[config.mk]
export PLATFORM = ihp-sg13g2
export DESIGN_NAME = line_sched
export DESIGN_NICKNAME = d
export VERILOG_FILES = /design/src/rtl/line_sched.sv
export SDC_FILE = /design/constraint.sdc
export NUM_CORES = 1
export LEC_CHECK = 0
export BUFFER_PORTS_ARGS = -buffer_cell sg13g2_buf_2
export CAP_MARGIN = 30
export CORE_ASPECT_RATIO = 1.4
export CORE_MARGIN = 20
export CORE_UTILIZATION = 47
export CTS_CLUSTER_SIZE = 6
export DETAILED_ROUTE_END_ITERATION = 8
export PLACE_DENSITY = 0.74
export SYNTH_ARGS = -nofsm -noshare
export SYNTH_HDL_FRONTEND = slang
export SYNTH_SLANG_ARGS = --single-unit
[constraint.sdc]
create_clock -name clk -period 1.15 [get_ports clk]
set_input_delay 0.2875 -clock clk [delete_from_list [all_inputs] [get_ports clk]]
set_output_delay 0.2875 -clock clk [all_outputs]
set_load 0.1 [all_outputs]
[src/rtl/line_sched.sv]
// line_sched: shares the render-resource port between the HBLANK ray tracer and
// the VBLANK config loader, and emits per-line and per-frame sequencing pulses.
module line_sched #(
  parameter logic [9:0] H_VIEW = 10'd640,
  parameter logic [9:0] H_MAX  = 10'd799,
  parameter logic [9:0] V_VIEW = 10'd480,
  parameter logic [9:0] V_MAX  = 10'd524
) (
  input  logic       clk,
  input  logic       reset,
  input  logic [9:0] hpos,
  input  logic [9:0] vpos,
  input  logic       tr_req,
  input  logic       cfg_req,
  output logic       tr_gnt,
  output logic       cfg_gnt,
  output logic       tr_abort,
  output logic       cfg_abort,
  output logic       line_start,
  output logic [9:0] next_line,
  output logic       frame_end,
  output logic [7:0] overrun_count
);

  typedef enum logic [1:0] {
    IDLE  = 2'd0,
    TRACE = 2'd1,
    CFG   = 2'd2
  } state_t;

  state_t     state_q, state_d;
  logic       trace_win, cfg_win;
  logic       tr_gnt_q, cfg_gnt_q;
  logic       tr_abort_q, tr_abort_d;
  logic       cfg_abort_q, cfg_abort_d;
  logic       line_start_q, line_start_d;
  logic       frame_end_q, frame_end_d;
  logic [9:0] next_line_q, next_line_d;
  logic [7:0] overrun_q, overrun_d;

  // The tracer works in the HBLANK of every line whose successor is visible
  // (including the last VBLANK line, which prepares line 0).
  assign trace_win = (hpos >= H_VIEW) && (hpos <= H_MAX) &&
                     ((vpos < (V_VIEW - 10'd1)) || (vpos == V_MAX));
  assign cfg_win   = (vpos >= V_VIEW) && !((vpos == V_MAX) && (hpos >= H_VIEW));

  // Arbitration, window enforcement and sequencing next-state.
  always_comb begin
    state_d      = state_q;
    tr_abort_d   = 1'b0;
    cfg_abort_d  = 1'b0;
    overrun_d    = overrun_q;
    line_start_d = (hpos == H_VIEW) && trace_win;
    frame_end_d  = (hpos == 10'd0) && (vpos == V_VIEW);
    if (line_start_d) begin
      next_line_d = (vpos == V_MAX) ? 10'd0 : (vpos + 10'd1);
    end else begin
      next_line_d = next_line_q;
    end
    case (state_q)
      IDLE: begin
        if (tr_req && trace_win) begin
          state_d = TRACE;
        end else if (cfg_req && cfg_win) begin
          state_d = CFG;
        end else begin
          state_d = IDLE;
        end
      end
      TRACE: begin
        if (!tr_req) begin
          state_d = IDLE;
        end else if (!trace_win) begin
          state_d    = IDLE;
          tr_abort_d = 1'b1;
          overrun_d  = (overrun_q == 8'hFF) ? overrun_q : (overrun_q + 8'd1);
        end else begin
          state_d = TRACE;
        end
      end
      CFG: begin
        if (!cfg_req) begin
          state_d = IDLE;
        end else if (!cfg_win) begin
          state_d     = IDLE;
          cfg_abort_d = 1'b1;
        end else begin
          state_d = CFG;
        end
      end
      default: begin
        state_d = IDLE;
      end
    endcase
  end

  // State and registered outputs; reset drops any grant without an abort pulse.
  always_ff @(posedge clk) begin
    if (reset) begin
      state_q      <= IDLE;
      tr_gnt_q     <= 1'b0;
      cfg_gnt_q    <= 1'b0;
      tr_abort_q   <= 1'b0;
      cfg_abort_q  <= 1'b0;
      line_start_q <= 1'b0;
      frame_end_q  <= 1'b0;
      next_line_q  <= 10'd0;
      overrun_q    <= 8'd0;
    end else begin
      state_q      <= state_d;
      tr_gnt_q     <= (state_d == TRACE);
      cfg_gnt_q    <= (state_d == CFG);
      tr_abort_q   <= tr_abort_d;
      cfg_abort_q  <= cfg_abort_d;
      line_start_q <= line_start_d;
      frame_end_q  <= frame_end_d;
      next_line_q  <= next_line_d;
      overrun_q    <= overrun_d;
    end
  end

  assign tr_gnt        = tr_gnt_q;
  assign cfg_gnt       = cfg_gnt_q;
  assign tr_abort      = tr_abort_q;
  assign cfg_abort     = cfg_abort_q;
  assign line_start    = line_start_q;
  assign frame_end     = frame_end_q;
  assign next_line     = next_line_q;
  assign overrun_count = overrun_q;

endmodule

# Word-level counts from Yosys, hierarchy flattened

Cells that the tools add are included.

Add/sub/neg operators: 2
Magnitude comparators: 4
Equal/unequal tests: 8
Muxes and demuxes: 10
Bitwise logic cells: 6
Reductions and logical operators: 15

Operator list:

| operator                                                     | count |
|---|---|
| == test 10 bit (second input constant)                       | 2 |
| adder 10 x 1 -> 10 bit (second input constant)               | 1 |
| == test 10 x 9 -> 1 bit (second input constant)              | 1 |
| >= comparator 10 bit (second input constant)                 | 1 |
| >= comparator 10 x 9 -> 1 bit (second input constant)        | 1 |
| less-or-equal comparator 10 bit (second input constant)      | 1 |
| zero test 10 bit                                             | 1 |
| less-than comparator 10 x 9 -> 1 bit (second input constant) | 1 |
| 2-to-1 mux 10 bit                                            | 1 |
| adder 8 x 1 -> 8 bit (second input constant)                 | 1 |
| == test 8 bit (second input constant)                        | 1 |
| logical AND 1 bit                                            | 8 |
| 2-to-1 mux 2 bit                                             | 4 |
| inverter 1 bit                                               | 6 |
| case mux 2 bit (3 select lines)                              | 1 |
| OR reduction 3 bit                                           | 2 |
| == test 2 x 1 -> 1 bit (second input constant)               | 2 |
| == test 2 bit (second input constant)                        | 2 |
| 2-to-1 mux 1 bit                                             | 4 |
| AND reduction 4 bit                                          | 1 |
| zero test 2 bit                                              | 1 |
| zero test 1 bit                                              | 1 |
| logical OR 1 bit                                             | 1 |

Register bits after elaboration: 26
Input bits: 24
Output and inout bits: 24
Word-level logic and storage cells: 54

# Depth between registers and ports, before layout

Gate-level depths: netlist (run 1).

Word-level depth: 9
Gate-level depth with buffers: 8
Mapped depth without buffers: 5

# Worst setup path before layout (run 1)

No wires, ideal clock.

Path kind: register -> register
Start: register overrun_q[2] (netlist: overrun_count[2])
End: register overrun_q[3] (netlist: overrun_count[3])
Library setup time: 0.118 ns
Arrival time: 1.246 ns
Setup slack: -0.214 ns
Cell stages (with the launch flop): 6
Period minus slack after synthesis: 1.364 ns
Cells stage by stage: dfrbpq_1 > and4_1 > nand4_1 > nand4_1 > a21oi_1 > mux2_1

Word-level cells in the longest chain between the ends: 3

RTL lines:

| item                                                                         | RTL line | source |
|---|---|---|
| start, declared                                                              | 39       | `logic [7:0] overrun_q, overrun_d;` |
| start signal, assigned                                                       | 118      | `overrun_q <= overrun_d;` |
| parallel branches: the longest is 3 deep, another holds adder 8 x 1 -> 8 bit | -        |  |

Several ways; the timed one is not identified.
A chain may end at the register's enable or synchronous reset.

# Worst setup path in the final report (run 1)

Start: input vpos[1]
End: register next_line_q[8] (netlist: next_line[8])

Word-level cells in the longest chain between the ends: 4

RTL lines:

| item                                                                          | RTL line | source |
|---|---|---|
| start, declared                                                               | 12       | `input logic [9:0] vpos,` |
| less-than comparator 10 x 9 -> 1 bit / == test 10 bit (equally long branches) | 44, 56   |  |
| logical OR 1 bit                                                              | 44       | `((vpos < (V_VIEW - 10'd1)) \|\| (vpos == V_MAX));` |
| logical AND 1 bit                                                             | 43       | `assign trace_win = (hpos >= H_VIEW) && (hpos <= H_MAX) &&` |
| logical AND 1 bit                                                             | 53       | `line_start_d = (hpos == H_VIEW) && trace_win;` |
| end signal, assigned                                                          | 117      | `next_line_q <= next_line_d;` |
| end, declared                                                                 | 38       | `logic [9:0] next_line_q, next_line_d;` |

Parallel ways exist; a longest one is shown, timed or not.

==> results by group, run 1 <==
Finish
  – Layout fillers: 313
  – Most frequent cells in the layout: buf_2 (51), buf_1 (38), tiehi (24), dfrbpq_1 (16), nand3_1 (14)
  – Nets@finish: 302
  – Commonest non-fill, non-tap cell in the layout: buf_2
  – Area Overhead vs Synth: 33.94%
  – Ratio of cells with drive above 1 in the final layout: 26.52%
  – Multi-input logic area: 1337 µm²
  – Seq. cell area: 1190 µm²
  – Antenna Cells: 0
  – Non-filler cells, final: 279

Worst setup path
  – CP max FO: 8
  – Crit. End Element: flop
  – RR Endpoint: overrun_count[6]
  – Crit path required time: 1210 ps
  – WS Path Type: in -> reg
  – WP data arrival: 1150 ps
  – R2R cell count: 5
  – CP Launch Type: primary input
  – Worst reg-to-reg setup slack: 100 ps
  – Reg2reg start: overrun_count[2]

Yosys
  – Sequential element share of the synthesized area: 43.55%
  – Unique masters post-synth: 27
  – Number of synthesis warnings: 1
  – Yosys reg bits: 24
  – Yosys top cell by area: dfrbpq_1
  – Top post-synthesis cells by area: dfrbpq_1 (44%), a21oi_1 (5.7%), nand3_1 (4.7%)
  – Syn Inst Count: 169
  – Post-synth top area share: 43.55%
  – Area of the mapped netlist: 2700 µm²
  – Syn Area/Cell: 15.98 µm²

Clocking
  – Num CTS Buffers: 5
  – Post-cts sizing count: 0
  – CTS Sinks: 24
  – CTS H-tree depth: 2
  – Post-CTS Hold Buffers: 0
  – Clock-pin transition on the worst setup and hold timing paths: 50 ps
  – # Post-CTS Setup Buffers: 0
  – Root buf cell: buf_4
  – CTS tree: built
  – Worst-Skew Late Latency: 190 ps
  – Clock Path Buffers: 2

Route
  – Routed via count: 1452
  – Final wirelength: 5511 µm
  – Drt drc: 0
  – Via/cell ratio: 5.204
  – Detailed Routing Iterations Pass 1: 4
  – Wire length per cell: 19.75 µm
  – DRT iter0 DRCs: 65
  – Antenna viol nets, final: 0

STA
  – Max Fclk: 922.7 MHz
  – Clock skew: 3.636 ps
  – Tcrit/Tclk final: 94.24%
  – Unrepaired setup endpoints after global routing: no
  – Slew Viols, Final: 0
  – Relative slew margins: 90.95%
  – WHS: 252.9 ps
  – Worst Max-Slew Pin Slew: 226.9 ps
  – Max-fanout violation count: 0
  – Final setup violation count: 0
  – Final hold viol count: 0
  – Fin crit period: 1084 ps

Global route
  – Total track usage: 5.731%
  – Largest net degree at the start of global routing: 9
  – GRT overflow: 0
  – First-pass GRT wire length: 8517 µm
  – Metal4 Use GR: 0%
  – Metal3 Usage GRT: 8.059%
  – Global routing's busiest layer: Metal2
  – Initial antenna violation count: 0
  – Metal2 global-route usage: 15.80%
  – Vias in the first global route: 1383

Placed design
  – Dpl cells: 271
  – I/O Buffers: 47
  – DP Wirelength: 4658 µm
  – GP Congestion: 0.5296

Floorplan
  – Boundary Pins: 48
  – Initial core utilization: 48.64%
  – Die H: 129.7 µm
  – Core ar.: 5550 µm²
  – Die W: 104.1 µm
  – Row count: 23
  – DIE AREA: 13490 µm²
  – # Taps: 0

Pwr
  – Power per cell area: 455.8 nW/µm²
  – Peak supply drop: 0.002862 V
  – Leak Pwr: 0.1347 µW

Min path
  – Hold worst-path end: cfg_abort
  – Worst hold stages: 3
  – Hold Startpoint: cfg_req
  – Worst Hold Class: in -> reg

Job
  – Maxcap violations: 0

Outcome
  – Outcome: finished clean
[Yosys cell counts]
| cell type | count |
|---|---|
| nor2b_1 | 8 |
| and3_1 | 3 |
| o21ai_1 | 12 |
| xor2_1 | 2 |
| dfrbpq_1 | 24 |
| nand3_1 | 14 |
| nor3_1 | 8 |
| a21oi_1 | 17 |
| dlygate4sd2_1 | 1 |
| nand4_1 | 8 |
| buf_16 | 1 |
| nand2_1 | 9 |
| tiehi | 1 |
| xnor2_1 | 6 |
| and2_1 | 6 |
| buf_4 | 3 |
| a21o_1 | 1 |
| a21oi_2 | 1 |
| and4_1 | 6 |
| or2_1 | 1 |
| inv_1 | 5 |
| buf_8 | 2 |
| nor4_1 | 4 |
| mux2_1 | 6 |
| nor2_1 | 13 |
| a221oi_1 | 3 |
| buf_1 | 4 |
[metrics by stage]
| step | instance area [µm²] | power [µW] | util [%] | worst slack, ps | TNS (ps) |
|---|---|---|---|---|---|
| detailed placement | 3522 | 1298 | 63.45 | -131.0 | -1966 |
| global route | 3616 | 1702 | 65.15 | 1.065 | 0 |
| floorplan | 2927 | 1236 | - | -44.49 | -541.8 |
| finish | 3616 | 1648 | 65.15 | 66.23 | 0 |
| global placement | 3522 | 1296 | 63.45 | -109.6 | -1527 |
| CTS | 3616 | 1658 | 65.15 | 71.52 | 0 |
[cell families (layout without fill, tap and decap cells)]
group	after synthesis	count (layout)	synth area share [%]
other	1	24	0.2688
buffers and inverters	16	103	7.661
xor gates and xnor gates	8	8	4.301
muxes	6	6	4.032
AOI/OAI and AO/OA	34	34	12.37
and+or+nand+nor	80	80	27.82
DFF	24	24	43.55
[critical path: stages]
cell      delay (ps)
buf_2             60
and4_1           180
a221oi_1         120
a21oi_2          180
buf_4            170
o21ai_1           80
a21oi_1           70
[sequential cells by signal, summed over array words and instances, names as in the netlist]
| name | cells |
|---|---|
| cfg_abort | 1 |
| frame_end | 1 |
| line_start | 1 |
| next_line | 10 |
| overrun_count | 8 |
| state_q | 2 |
| tr_abort | 1 |
[where the power goes]
group          total [µW]  internal (µW)  switching, µW
sequential           1130           1130           1.12
clock                 363            189            173
combinational         154           65.0           88.9
total                1650           1380            263
[worst max path at each step]
stage	startpoint	slack [ps]	end	cells after the start
after floorplan	vpos[1]	-40	next_line[0]	8
after global placement	vpos[1]	-110	next_line[4]	7
after global routing	vpos[8]	1	next_line[5]	7
final	vpos[1]	70	next_line[8]	7
after detailed placement	vpos[1]	-130	next_line[4]	7
after CTS	vpos[1]	70	next_line[4]	7
[per-layer routing]
metal,up-vias,wire (µm)
Metal1,820,-
Metal2,618,3219
Metal3,14,2210
Metal4,0,82
Metal5,-,0
[area by class of cell]
class	instances	area share [%]
Inverter	5	0.7526
Multi-Input combinational cell	128	36.98
Tie cell	24	4.817
Sequential cell	24	32.92
Clock buffer	8	2.609
Timing Repair Buffer	90	21.93
Note: power is estimated with default switching activity, not from simulation.
==> inputs of run 2 (changes only) <==
--- a/config.mk
+++ b/config.mk
@@ -5,6 +5,7 @@
 export SDC_FILE = /design/constraint.sdc
 export NUM_CORES = 1
 export LEC_CHECK = 0
+export ABC_AREA = 1
 export BUFFER_PORTS_ARGS = -buffer_cell sg13g2_buf_2
 export CAP_MARGIN = 30
 export CORE_ASPECT_RATIO = 1.4
==> run 2 against run 1 <==
Compared with the run above: worst setup slack got worse by 34 ps; clock skew up 1.6 ps; hold slack better by 16 ps; sequential power about the same; critical path depth rose by 1; via count shrank 0.34%; count of clock-buffer cells in the layout unchanged; total power up 0.47%; highest routed layer unchanged.
==> results by group, run 2 <==
STA
  – Slew Viols, Final: 0
  – Tcrit/Tclk final: 97.24%
  – Final hold viol count: 0
  – Clock skew: 5.240 ps
  – Unrepaired setup endpoints after global routing: yes
  – Max Fclk: 894.3 MHz
  – Worst Setup Slack, final: 31.75 ps
  – Final setup violation count: 0
  – Max-fanout violation count: 0
  – Relative slew margins: 91.08%
  – Worst Max-Slew Pin Slew: 223.8 ps
  – Fin crit period: 1118 ps

Route
  – Metal2 WL: 2957 µm
  – Wire length per cell: 17.75 µm
  – Metal3 wire len: 2200 µm
  – Via/cell ratio: 4.760
  – WL Metal4: 236 µm
  – Final wirelength: 5395 µm
  – Antenna viol nets, final: 0
  – DRT iter0 DRCs: 63
  – Routed via count: 1447
  – Drt drc: 0
  – Detailed Routing Iterations Pass 1: 4

Clocking
  – CTS H-tree depth: 2
  – CTS tree: built
  – CTS Sinks: 24
  – Post-CTS Hold Buffers: 0
  – Clock-pin transition on the worst setup and hold timing paths: 50 ps
  – Num CTS Buffers: 5
  – Clock Path Buffers: 2
  – Worst-Skew Late Latency: 190 ps
  – Root buf cell: buf_4

Min path
  – Worst Hold Class: in -> reg

Yosys
  – Commonest cells post-synth: nand2_1 (31), dfrbpq_1 (24), nand3_1 (21), nor2_1 (21), inv_1 (15)
  – Area of the mapped netlist: 2584 µm²
  – Yosys reg bits: 24
  – Simple-Gate Fraction of Synth Area: 38.41%
  – Top post-synthesis cells by area: dfrbpq_1 (46%), nand2_1 (8.7%), nand3_1 (7.4%)
  – Xor/xnor share of the synthesized area: 3.933%
  – Largest family of logic cells by synthesized area: simple AND/OR/NAND/NOR gates
  – Compound-cell area share of the yosys netlist: 5.476%
  – Sequential element share of the synthesized area: 45.51%
  – Post-synth top area share: 45.51%
  – Unique masters post-synth: 29
  – Syn Area/Cell: 14.35 µm²
  – Number of synthesis warnings: 1
  – Mux contribution to synthesized area: 0%
  – Yosys top cell by area: dfrbpq_1
  – Syn Inst Count: 180
  – Most numerous cell in the Yosys netlist: nand2_1
  – Synth Flop Type: dfrbpq_1

Outcome
  – Outcome: finished clean

Finish
  – Ratio of cells with drive above 1 in the final layout: 30.26%
  – Antenna Cells: 0
  – Most frequent cells in the layout: buf_2 (53), buf_1 (45), nand2_1 (27), tiehi (24)
  – Layout fillers: 300
  – Area Overhead vs Synth: 41.78%
  – Number of flip-flops in the largest register: 10
  – Nets@finish: 327
  – Final core occ: 70.59%
  – Non-filler cells, final: 304
  – Commonest non-fill, non-tap cell in the layout: buf_2

Job
  – Maxcap violations: 0

Worst setup path
  – Worst path max stage delay: 210 ps
  – WP data arrival: 1190 ps
  – Delay-heaviest family, CP: simple AND/OR/NAND/NOR gates
  – Critical path, cell by cell: nand2_2 > nor3_2 > nand4_1 > o21ai_1 > buf_1 > nor2b_2 > a21oi_1 > and2_1
  – Max stage delay cell, worst path: dfrbpq_2
  – WS Path Type: reg -> reg
  – Crit path required time: 1230 ps
  – CP Launch Type: flop
  – CP max FO: 4
  – Buf+Inv Stages, Crit Path: 1
  – Crit. End Element: flop

Pwr
  – Power per cell area: 452.1 nW/µm²
  – Comb pwr share: 9.7%
  – Peak supply drop: 0.008647 V
  – P_sw: 266.1 µW
  – Switch share: 16.07%
  – Internal: 1390 µW
  – Leak Pwr: 0.1070 µW
  – Clk pwr share: 21.9%
  – Reg power frac: 68.4%

Global route
  – GRT overflow: 0
  – Total track usage: 5.927%
  – Largest net degree at the start of global routing: 9
  – First-pass GRT wire length: 8366 µm
  – Vias in the first global route: 1444
  – Initial antenna violation count: 0

Floorplan
  – Die H: 127.7 µm
  – Row count: 22
  – Initial core utilization: 49.79%
  – DIE AREA: 13110 µm²
  – Die W: 102.7 µm
  – Boundary Pins: 48
  – Core ar.: 5189 µm²
  – # Taps: 0

Placed design
  – I/O Buffers: 47
  – DP Wirelength: 4579 µm
  – GP Congestion: 0.5559
  – Pre-CTS WS: -145.6 ps
  – Dpl cells: 291
run 2: power groups by stage:
stage	clock network [µW]	registers (µW)	logic [µW]
floorplan	0	1160	69.5
global placement	0	1150	154
detailed placement	0	1150	156
CTS	378	1130	156
global route	410	1130	178
finish	363	1130	161
run 2: cells by family after synthesis:
group                  count (synthesis)
buffers and inverters                 24
XOR/XNOR                               7
AND/OR/NAND/NOR                      111
flip-flops                            24
other                                  1
AO/OA/AOI/OAI                         13
run 2: what timing repair did:
| item | CTS | global route |
|---|---|---|
| setup buffers | 0 | 5 |
| endpoints found under the setup margin | 0 | 13 |
| resized for setup | 0 | 8 |
| endpoints found under the hold margin | 0 | 0 |
run 2: metal layers:
metal	GRT usage, %	part of all wire, %
Metal2	15.91	55
Metal3	8.857	41
Metal4	0	4.4
Metal5	0	0
run 2: final cells by class:
type,count,area [µm²],area share [%]
multi-input cells,131,1268,34.62
flip-flops and latches,24,1185,32.34
repair buffers,97,823.7,22.49
tie cells,24,174.2,4.755
inverters,20,117.9,3.219
clock buffers,8,94.35,2.576
run 2: final timing paths:
kind,start,cells after the start,slack [ps],to
max,overrun_count[0],8,30,overrun_count[0]
min reg2reg,next_line[2],2,290,next_line[2]
min,cfg_req,3,270,state_q[1]
max reg2reg,overrun_count[0],8,30,overrun_count[0]
run 2: stage by stage:
stage	hold WS [ps]	total power, µW	cell area, µm²	TNS, ps
3_5_place_dp	283.5	1303	3498	-2025
2_1_floorplan	389.4	1228	2760	-667.5
3_3_place_gp	284.7	1301	3498	-1598
4_1_cts	263.1	1665	3593	0
5_1_grt	276.9	1718	3663	-90.26
6_report	268.8	1656	3663	0
run 2: worst register-to-register path, stage by stage (launching register included):
cell and delay, ps:
dfrbpq_2 210, nand2_2 60, nor3_2 120, nand4_1 140
o21ai_1 160, buf_1 120, nor2b_2 40, a21oi_1 60
and2_1 90
==> inputs of run 3 (changes only) <==
--- a/config.mk
+++ b/config.mk
@@ -13,7 +13,8 @@
 export CORE_UTILIZATION = 47
 export CTS_CLUSTER_SIZE = 6
 export DETAILED_ROUTE_END_ITERATION = 8
-export PLACE_DENSITY = 0.74
+export HOLD_SLACK_MARGIN = 0.12
+export PLACE_DENSITY = 0.82
 export SYNTH_ARGS = -nofsm -noshare
 export SYNTH_HDL_FRONTEND = slang
 export SYNTH_SLANG_ARGS = --single-unit
==> run 3 against run 2 <==
Compared with the run above: design area hardly changed; worst setup slack better by 43 ps; sequential share of layout area hardly changed; maximum frequency is 4.0% higher; via count is 0.14% higher; hold slack worse by 6.4 ps; die area stayed put; first-iteration DRC count is 6.3% higher; total power is 0.19% higher; wire length is 1.4% lower; largest cell class unchanged.
==> results by group, run 3 (synthesized netlist as in run 2, its figures left out) <==
Outcome
  – Outcome: finished clean

STA
  – Tcrit/Tclk final: 93.53%
  – Relative slew margins: 91.09%
  – Clock skew: 4.550 ps
  – Worst Max-Slew Pin Slew: 223.4 ps
  – Slew Viols, Final: 0
  – Worst Setup Slack, final: 74.35 ps
  – Final setup violation count: 0
  – Max-fanout violation count: 0
  – Final hold viol count: 0
  – Fin crit period: 1076 ps
  – WHS: 262.4 ps
  – Max Fclk: 929.7 MHz

Pwr
  – P_sw: 267.1 µW
  – Tot Pwr: 1659 µW
  – Power per cell area: 453.4 nW/µm²
  – Internal: 1392 µW
  – Switch share: 16.10%
  – Leak Pwr: 0.1144 µW
  – Peak supply drop: 0.002792 V
  – Reg power frac: 68.2%
  – Comb pwr share: 9.8%
  – Clk pwr share: 22.0%

Floorplan
  – DIE AREA: 13110 µm²
  – Boundary Pins: 48
  – Die H: 127.7 µm
  – Core ar.: 5189 µm²
  – Initial core utilization: 49.79%
  – Row count: 22
  – # Taps: 0
  – Die W: 102.7 µm

Route
  – Routed via count: 1449
  – Wire length per cell: 17.49 µm
  – Drt drc: 0
  – Detailed Routing Iterations Pass 1: 4
  – Antenna viol nets, final: 0
  – DRT iter0 DRCs: 67
  – Final wirelength: 5317 µm
  – Via/cell ratio: 4.766

Global route
  – Metal2 global-route usage: 16.40%
  – First-pass GRT wire length: 8553 µm
  – Metal3 Usage GRT: 8.582%
  – Metal4 Use GR: 0%
  – GRT overflow: 0
  – Vias in the first global route: 1461
  – Global routing's busiest layer: Metal2
  – Initial antenna violation count: 0
  – Total track usage: 5.951%
  – Largest net degree at the start of global routing: 9

Finish
  – Most frequent cells in the layout: buf_2 (52), buf_1 (45), nand2_1 (30), tiehi (24)
  – Antenna Cells: 0
  – Final core occ: 70.52%
  – Nets@finish: 327
  – Number of flip-flops in the largest register: 10
  – Ratio of cells with drive above 1 in the final layout: 28.62%
  – Area Overhead vs Synth: 41.64%
  – Commonest non-fill, non-tap cell in the layout: buf_2

Worst setup path
  – Crit path required time: 1220 ps
  – CP max FO: 7
  – WS Path Type: in -> reg
  – CP Launch Type: primary input
  – Crit. End Element: flop
  – WP data arrival: 1150 ps
  – R2R cell count: 8

Job
  – Maxcap violations: 0

Clocking
  – CTS Sinks: 24
  – Worst-Skew Late Latency: 190 ps
  – Num CTS Buffers: 5
  – Clock Path Buffers: 2
  – Clock-pin transition on the worst setup and hold timing paths: 40 ps
  – CTS H-tree depth: 2
  – Root buf cell: buf_4
  – CTS tree: built

Placed design
  – GP Congestion: 0.5421
  – DP Wirelength: 4613 µm
  – Pre-CTS WS: -141.0 ps
  – I/O Buffers: 47

Min path
  – Worst Hold Class: in -> reg
  – Worst hold stages: 2
run 3: cell types whose count changed in the layout (fill, tap and decap cells not counted):
cell	previous run	this run
buf_8	1	2
nor2b_1	2	4
buf_2	53	52
nor2b_2	3	1
nand2_2	9	6
nand2_1	27	30
run 3: final cells by class:
type / count / area, µm²
fillers: 264 / 1530
flip-flops and latches: 24 / 1185
tie cells: 24 / 174.2
clock buffers: 8 / 94.35
inverters: 20 / 117.9
multi-input cells: 131 / 1250
repair buffers: 97 / 838.3
run 3: final timing paths:
check,slack (ps),end,from
min,260,tr_abort,reset
min reg2reg,290,next_line[2],next_line[2]
max reg2reg,80,overrun_count[5],overrun_count[0]
max,70,overrun_count[0],vpos[1]
run 3: worst max-delay path, cell delays in order:
cell and delay [ps]:
buf_2 60, nand2_2 60, nor2b_2 50, nand3_1 90
nand2_1 70, nand2_1 60, nand2_2 50, nand2_2 60
nand2_2 50, buf_8 80, nand2_2 70, nand2b_1 50
and2_1 80
run 3: timing repair:
item / 4_1_cts / 5_1_grt
setup endpoints to repair: 0 / 12
gates resized for setup: 0 / 2
setup buffers: 0 / 2
hold buffers: 0 / 0
run 3: through the flow:
step	cells	TNS, ps	instance area [µm²]
2_1_floorplan	203	-667.5	2760
3_3_place_gp	294	-1264	3536
3_5_place_dp	294	-2067	3536
4_1_cts	302	0	3631
5_1_grt	304	-31.61	3660
6_report	304	0	3660
run 3: per-layer routing:
| layer | up-vias | routed length, µm |
|---|---|---|
| Metal5 | - | 0 |
| Metal4 | 0 | 74 |
| Metal3 | 22 | 2152 |
| Metal1 | 828 | - |
| Metal2 | 599 | 3090 |
run 3: power groups by stage:
stage / sequential (µW) / clock (µW) / combinational (µW)
after global routing: 1130 / 405 / 179
after detailed placement: 1150 / 0 / 159
after floorplan: 1160 / 0 / 69.5
after global placement: 1150 / 0 / 156
final: 1130 / 365 / 163
after CTS: 1130 / 376 / 159
